**src/rtl/cpu_pkg.sv**
```systemverilog
// Shared CPU definitions: opcodes, ALU codes and the ID/EX control bundle.
// Consumed by id_ex_reg and hazard_detect.
package cpu_pkg;

    localparam logic [5:0] OP_RTYPE = 6'b000000;
    localparam logic [5:0] OP_LW    = 6'b100011;
    localparam logic [5:0] OP_SW    = 6'b101011;
    localparam logic [5:0] OP_BEQ   = 6'b000100;
    localparam logic [5:0] OP_ADDI  = 6'b001000;

    localparam logic [2:0] ALU_AND = 3'b000;
    localparam logic [2:0] ALU_OR  = 3'b001;
    localparam logic [2:0] ALU_ADD = 3'b010;
    localparam logic [2:0] ALU_SUB = 3'b110;
    localparam logic [2:0] ALU_SLT = 3'b111;

    typedef struct packed {
        logic       reg_write;
        logic       reg_dst;
        logic       alu_src;
        logic       branch;
        logic       mem_write;
        logic       mem_to_reg;
        logic [2:0] alu_control;
    } id_ex_ctrl_t;

    localparam id_ex_ctrl_t CTRL_BUBBLE = '0;

    typedef enum logic [1:0] {
        ACT_HOLD,
        ACT_BUBBLE,
        ACT_CAPTURE
    } stage_action_e;

    // An unknown (X) code falls to the default and is reported as not known.
    function automatic logic alu_code_known(input logic [2:0] code);
        case (code)
            ALU_AND, ALU_OR, ALU_ADD, ALU_SUB, ALU_SLT: return 1'b1;
            default:                                    return 1'b0;
        endcase
    endfunction

endpackage

```
**src/rtl/id_ex_reg_hazard_detect.sv**
```systemverilog
// Load-use hazard comparator: a load in EX whose destination feeds the
// instruction currently in ID.
module hazard_detect
    import cpu_pkg::*;
(
    input  logic       i_ex_valid,
    input  logic       i_ex_mem_to_reg,
    input  logic [4:0] i_ex_rt,
    input  logic       i_id_valid,
    input  logic [4:0] i_id_rs,
    input  logic [4:0] i_id_rt,
    output logic       o_load_use
);

    logic w_rt_nonzero;
    logic w_src_match;

    assign w_rt_nonzero = (i_ex_rt != 5'd0);
    assign w_src_match  = (i_ex_rt == i_id_rs) || (i_ex_rt == i_id_rt);
    assign o_load_use   = i_ex_valid & i_ex_mem_to_reg & w_rt_nonzero
                        & i_id_valid & w_src_match;

endmodule

```
**src/rtl/id_ex_reg.sv**
```systemverilog
// ID/EX pipeline register with flush/stall, illegal-op squashing and a
// saturating bubble counter. Load-use detection is built only when
// ID_EX_LOAD_USE_DETECT_EN is defined.
module id_ex_reg
    import cpu_pkg::*;
(
    input  logic        clk,
    input  logic        reset_n,
    input  logic        id_valid,
    input  logic [5:0]  op,
    input  logic        reg_write,
    input  logic        reg_dst,
    input  logic        alu_src,
    input  logic        branch,
    input  logic        mem_write,
    input  logic        mem_to_reg,
    input  logic [2:0]  alu_control,
    input  logic [31:0] rd1,
    input  logic [31:0] rd2,
    input  logic [31:0] sign_imm,
    input  logic [31:0] pc_plus4,
    input  logic [4:0]  rs,
    input  logic [4:0]  rt,
    input  logic [4:0]  rd,
    input  logic        stall,
    input  logic        flush,
    output logic        ex_valid,
    output logic        ex_illegal,
    output logic        ex_reg_write,
    output logic        ex_reg_dst,
    output logic        ex_alu_src,
    output logic        ex_branch,
    output logic        ex_mem_write,
    output logic        ex_mem_to_reg,
    output logic [2:0]  ex_alu_control,
    output logic [31:0] ex_rd1,
    output logic [31:0] ex_rd2,
    output logic [31:0] ex_sign_imm,
    output logic [31:0] ex_pc_plus4,
    output logic [4:0]  ex_rs,
    output logic [4:0]  ex_rt,
    output logic [4:0]  ex_rd,
    output logic        load_use_stall,
    output logic [15:0] bubble_cnt
);

    logic          r_valid;
    logic          r_illegal;
    id_ex_ctrl_t   r_ctrl;
    logic [31:0]   r_rd1;
    logic [31:0]   r_rd2;
    logic [31:0]   r_sign_imm;
    logic [31:0]   r_pc_plus4;
    logic [4:0]    r_rs;
    logic [4:0]    r_rt;
    logic [4:0]    r_rd;
    logic [15:0]   r_bubble_cnt;

    logic          w_illegal;
    logic          w_load_use;
    id_ex_ctrl_t   w_id_ctrl;
    id_ex_ctrl_t   w_cap_ctrl;
    stage_action_e w_action;

`ifdef ID_EX_LOAD_USE_DETECT_EN
    hazard_detect u_hazard_detect (
        .i_ex_valid      (r_valid),
        .i_ex_mem_to_reg (r_ctrl.mem_to_reg),
        .i_ex_rt         (r_rt),
        .i_id_valid      (id_valid),
        .i_id_rs         (rs),
        .i_id_rt         (rt),
        .o_load_use      (w_load_use)
    );
`else
    assign w_load_use = 1'b0;
`endif

    // Unknown opcodes and R-type with an unrecognised (or X) ALU code are illegal.
    always_comb begin
        w_illegal = 1'b0;
        case (op)
            OP_RTYPE:                     w_illegal = !alu_code_known(alu_control);
            OP_LW, OP_SW, OP_BEQ, OP_ADDI: w_illegal = 1'b0;
            default:                      w_illegal = 1'b1;
        endcase
    end

    assign w_id_ctrl  = '{reg_write, reg_dst, alu_src, branch,
                          mem_write, mem_to_reg, alu_control};
    assign w_cap_ctrl = w_illegal ? CTRL_BUBBLE : w_id_ctrl;

    always_comb begin
        w_action = ACT_CAPTURE;
        if (flush)
            w_action = ACT_BUBBLE;
        else if (stall)
            w_action = ACT_HOLD;
        else if (w_load_use || !id_valid)
            w_action = ACT_BUBBLE;
    end

    always_ff @(posedge clk or negedge reset_n) begin
        if (!reset_n) begin
            r_valid      <= 1'b0;
            r_illegal    <= 1'b0;
            r_ctrl       <= CTRL_BUBBLE;
            r_rd1        <= '0;
            r_rd2        <= '0;
            r_sign_imm   <= '0;
            r_pc_plus4   <= '0;
            r_rs         <= '0;
            r_rt         <= '0;
            r_rd         <= '0;
            r_bubble_cnt <= '0;
        end else begin
            case (w_action)
                ACT_BUBBLE: begin
                    r_valid    <= 1'b0;
                    r_illegal  <= 1'b0;
                    r_ctrl     <= CTRL_BUBBLE;
                    r_rd1      <= '0;
                    r_rd2      <= '0;
                    r_sign_imm <= '0;
                    r_pc_plus4 <= '0;
                    r_rs       <= '0;
                    r_rt       <= '0;
                    r_rd       <= '0;
                    if (r_bubble_cnt != 16'hFFFF)
                        r_bubble_cnt <= r_bubble_cnt + 16'd1;
                end
                ACT_CAPTURE: begin
                    r_valid    <= 1'b1;
                    r_illegal  <= w_illegal;
                    r_ctrl     <= w_cap_ctrl;
                    r_rd1      <= rd1;
                    r_rd2      <= rd2;
                    r_sign_imm <= sign_imm;
                    r_pc_plus4 <= pc_plus4;
                    r_rs       <= rs;
                    r_rt       <= rt;
                    r_rd       <= rd;
                end
                default: ;
            endcase
        end
    end

    assign ex_valid       = r_valid;
    assign ex_illegal     = r_illegal;
    assign ex_reg_write   = r_ctrl.reg_write;
    assign ex_reg_dst     = r_ctrl.reg_dst;
    assign ex_alu_src     = r_ctrl.alu_src;
    assign ex_branch      = r_ctrl.branch;
    assign ex_mem_write   = r_ctrl.mem_write;
    assign ex_mem_to_reg  = r_ctrl.mem_to_reg;
    assign ex_alu_control = r_ctrl.alu_control;
    assign ex_rd1         = r_rd1;
    assign ex_rd2         = r_rd2;
    assign ex_sign_imm    = r_sign_imm;
    assign ex_pc_plus4    = r_pc_plus4;
    assign ex_rs          = r_rs;
    assign ex_rt          = r_rt;
    assign ex_rd          = r_rd;
    assign load_use_stall = w_load_use;
    assign bubble_cnt     = r_bubble_cnt;

endmodule

```
**config.mk**
```make
export PLATFORM = ihp-sg13g2
export DESIGN_NAME = id_ex_reg
export DESIGN_NICKNAME = d
export VERILOG_FILES = /design/src/rtl/cpu_pkg.sv /design/src/rtl/id_ex_reg_hazard_detect.sv /design/src/rtl/id_ex_reg.sv
export SDC_FILE = /design/constraint.sdc
export NUM_CORES = 1
export LEC_CHECK = 0
export BUFFER_PORTS_ARGS = -buffer_cell sg13g2_buf_2
export CORE_ASPECT_RATIO = 0.7
export CORE_UTILIZATION = 30
export DETAILED_ROUTE_END_ITERATION = 16
export GPL_TIMING_DRIVEN = 0
export PLACE_DENSITY = 0.6
export REMOVE_ABC_BUFFERS = 1
export SYNTH_ARGS = -nofsm -noshare
export SYNTH_HDL_FRONTEND = slang
export SYNTH_SLANG_ARGS = --single-unit
export TNS_END_PERCENT = 20
```
**constraint.sdc**
```tcl
create_clock -name clk -period 1.5 [get_ports clk]
set_input_delay 0 -clock clk [delete_from_list [all_inputs] [get_ports clk]]
set_output_delay 0 -clock clk [all_outputs]
set_load 0.02 [all_outputs]
```
==> metrics.txt <==
status complete, but fails checks; violated checks max-fanout violations; fin util 50.1%; Arrival @ worst endpoint approximately 1.6 ns; top cell type's share of synthesized area a little over two thirds; effective utilization at floorplan a little under a third; Primary FF master, synth dfrbpq_1; residual DRC count 0; post-CTS setup buffer count 0; RSZ-0062 raised after global routing no; Post-DP Area 0.0153 sq mm; core area a little under 0.04 sq mm; P&R area growth vs syn 61.6%; most common cell in the netlist dfrbpq_1; flip-flop and latch count after synthesis 170; DRT iter0 DRCs around 320; DR WL Metal3 roughly 18000 microns; Worst EP required roughly 1.8 ns; Final Hold Violating Endpoints 0; Layout Skew slightly above 0.002 ns; Antenna Cells 0; total number of yosys warnings 1; Clock Tree Root buf_8; Worst setup SP type input pin; ANT nets after route 0; tap cells 0; GRT Total Usage 8.67%; synthesized area around 0.012 sq mm; Least-Margin Pin Slew 0.272 ns; Setup crit end kind flop; DRT Metal2 WL around 18000 microns; worst skew pair latency 0.37 ns; synth unique cells 28; CTS Buf Count 49; final net count about 1300; # clock sinks 170; worst vdd ir roughly 14 mV; largest net degree at the start of global routing 17; Clk pwr share between 30% and 40%; final wirelength approximately 38000 microns; port buffer count about 330; max-fanout violation count 1; global placer's final weighted congestion approximately 0.62; Resized cells post-CTS 0; Synth area leader dfrbpq_1; first-pass GRT wire length between 50000 and 60000 microns; P_int between 0.01 and 0.015 W; fmax around 760 MHz; final instance area just under 0.02 sq mm; CP Max Fanout 8; Post-Synthesis Cells ~590; clock slew seen by the registers of the worst setup and hold paths approximately 0.030 ns; CTS H-tree lvls 5; P per Cell Area around 650 mW/mm^2; switch share between 10% and 20%; height of the die about 200 microns; initial antenna violation count 0; Setup Crit Path Kind input pin to flop; synth top area cells dfrbpq_1, a22oi_1, inv_1; Seq pwr share between 50 and 60%; Horiz. Die Dim about 270 microns; DR vias/cell about 5.6; DR WL Metal4 between 900 and 1000 microns; CTS tree done; Slew HR 89.1%; Comb pwr share 9.7%; Slew Viols, Final 0; grt total ovfl 0; Seq/Total Area, Yosys a little over two thirds; CTS Buffer Depth 3; HP Class input pin to flop; hpwl dp ~26000 microns; share of layout cells above drive strength 1 approximately a third; number of global-route vias before repair a little under 7000; Commonest cells post-synth dfrbpq_1, inv_1, a22oi_1; Lkg Pwr 1400 nW; Hold-fix buffers, CTS around 160; Post-Syn Area per Cell approximately 20 sq um; crit path time final 1.31 ns; io pins 334; row count 43; post-route clock period utilization between 80% and 90%; final setup fails 0; P_sw 0.00228 W; Die ar. 0.0555 sq mm; drt first pass iters 4; vias 6590; max-cap violations 0; WL per Instance 31.7 microns
[per-layer routing]
metal   vias to the layer above  part of all wire [%]  track usage [%]
Metal4                        0                   2.5                0
Metal5                        -                     0                0
Metal1                     3318                     -                -
Metal3                      184                    48             15.1
Metal2                     3088                    49             20.1
[path summary, 6_finish.rpt]
kind	from	end	slack (ns)	depth (start not counted)
max	stall	ex_mem_to_reg	0.19	9
min	id_valid	bubble_cnt[5]	0.07	5
max reg2reg	bubble_cnt[1]	bubble_cnt[7]	0.22	5
min reg2reg	bubble_cnt[13]	bubble_cnt[13]	0.29	1
max in group asynchronous	reset_n	ex_rd1[18]	0.55	6
min in group asynchronous	reset_n	ex_sign_imm[1]	0.19	3
[power by group through the flow]
| stage | logic, W | registers (W) | clock network [W] |
|---|---|---|---|
| 2_1_floorplan | 0.000250 | 0.00681 | 0 |
| 3_3_place_gp | 0.000921 | 0.00671 | 0 |
| 3_5_place_dp | 0.000949 | 0.00668 | 0 |
| 4_1_cts | 0.00121 | 0.00663 | 0.00476 |
| 5_1_grt | 0.00131 | 0.00666 | 0.00496 |
| 6_report | 0.00122 | 0.00663 | 0.00469 |
[cell families after synthesis]
kind of cell,after synthesis,synth area share (%)
AND/OR/NAND/NOR,55,4.64
buffers and inverters,188,9.50
multiplexers,1,0.151
flip-flops,170,69.3
XOR/XNOR,8,0.967
other,1,0.0604
AO/OA/AOI/OAI,169,15.3
[critical path, cell delays in order]
cell and delay (ns):
buf_2 0.06, nor2b_1 0.09, buf_1 0.20, buf_1 0.21, buf_1 0.20, buf_1 0.22
and2_1 0.14, a21o_1 0.07, dlygate4sd3_1 0.37
[metrics by stage]
step	cells	setup TNS [ns]	total power (W)	setup WS, ns	hold WS [ns]
after global routing	1183	0	0.0129	0.0857	0.0781
after global placement	886	-757.04	0.00763	-4.07	0.175
after CTS	1183	0	0.0126	0.204	0.0516
after detailed placement	967	-0.121	0.00763	-0.0239	0.179
final	1183	0	0.0125	0.188	0.0748
after floorplan	554	-296.63	0.00706	-1.96	0.0970
[final cells by class]
cell class                      instances  area [sq um]
Sequential cell                       170          8330
Clock inverter                         10          54.4
Tie cell                                1          7.26
Timing Repair Buffer                  570          6160
Inverter                              150           816
Clock buffer                           49          1500
Multi-Input combinational cell        233          2540
Fill cell                            2076         19400
[layout by cell type, fill, tap and decap left out, types with 2 or more instances in the layout]
master         Yosys  routed
nor4_1             4       4
nor3_1             5       5
a21o_1            12      12
buf_16             0      16
nand2b_1           2       2
nor2_1             4       4
buf_2             15     332
nor3_2             2       2
buf_1             20      81
dfrbpq_1         170     170
nand4_1            2       2
nor2b_1            2       2
and3_1             3       3
and2_1            12      12
a22oi_1          143     143
or2_1              3       3
dlygate4sd3_1      0     157
nor4_2             3       3
xor2_1             6       6
a21oi_1           11      11
inv_1            150     160
nand2_1            7       7
a221oi_1           2       2
buf_8              0      33
xnor2_1            2       2
nand3_1            5       5
Note: power is estimated with default switching activity, not from simulation.
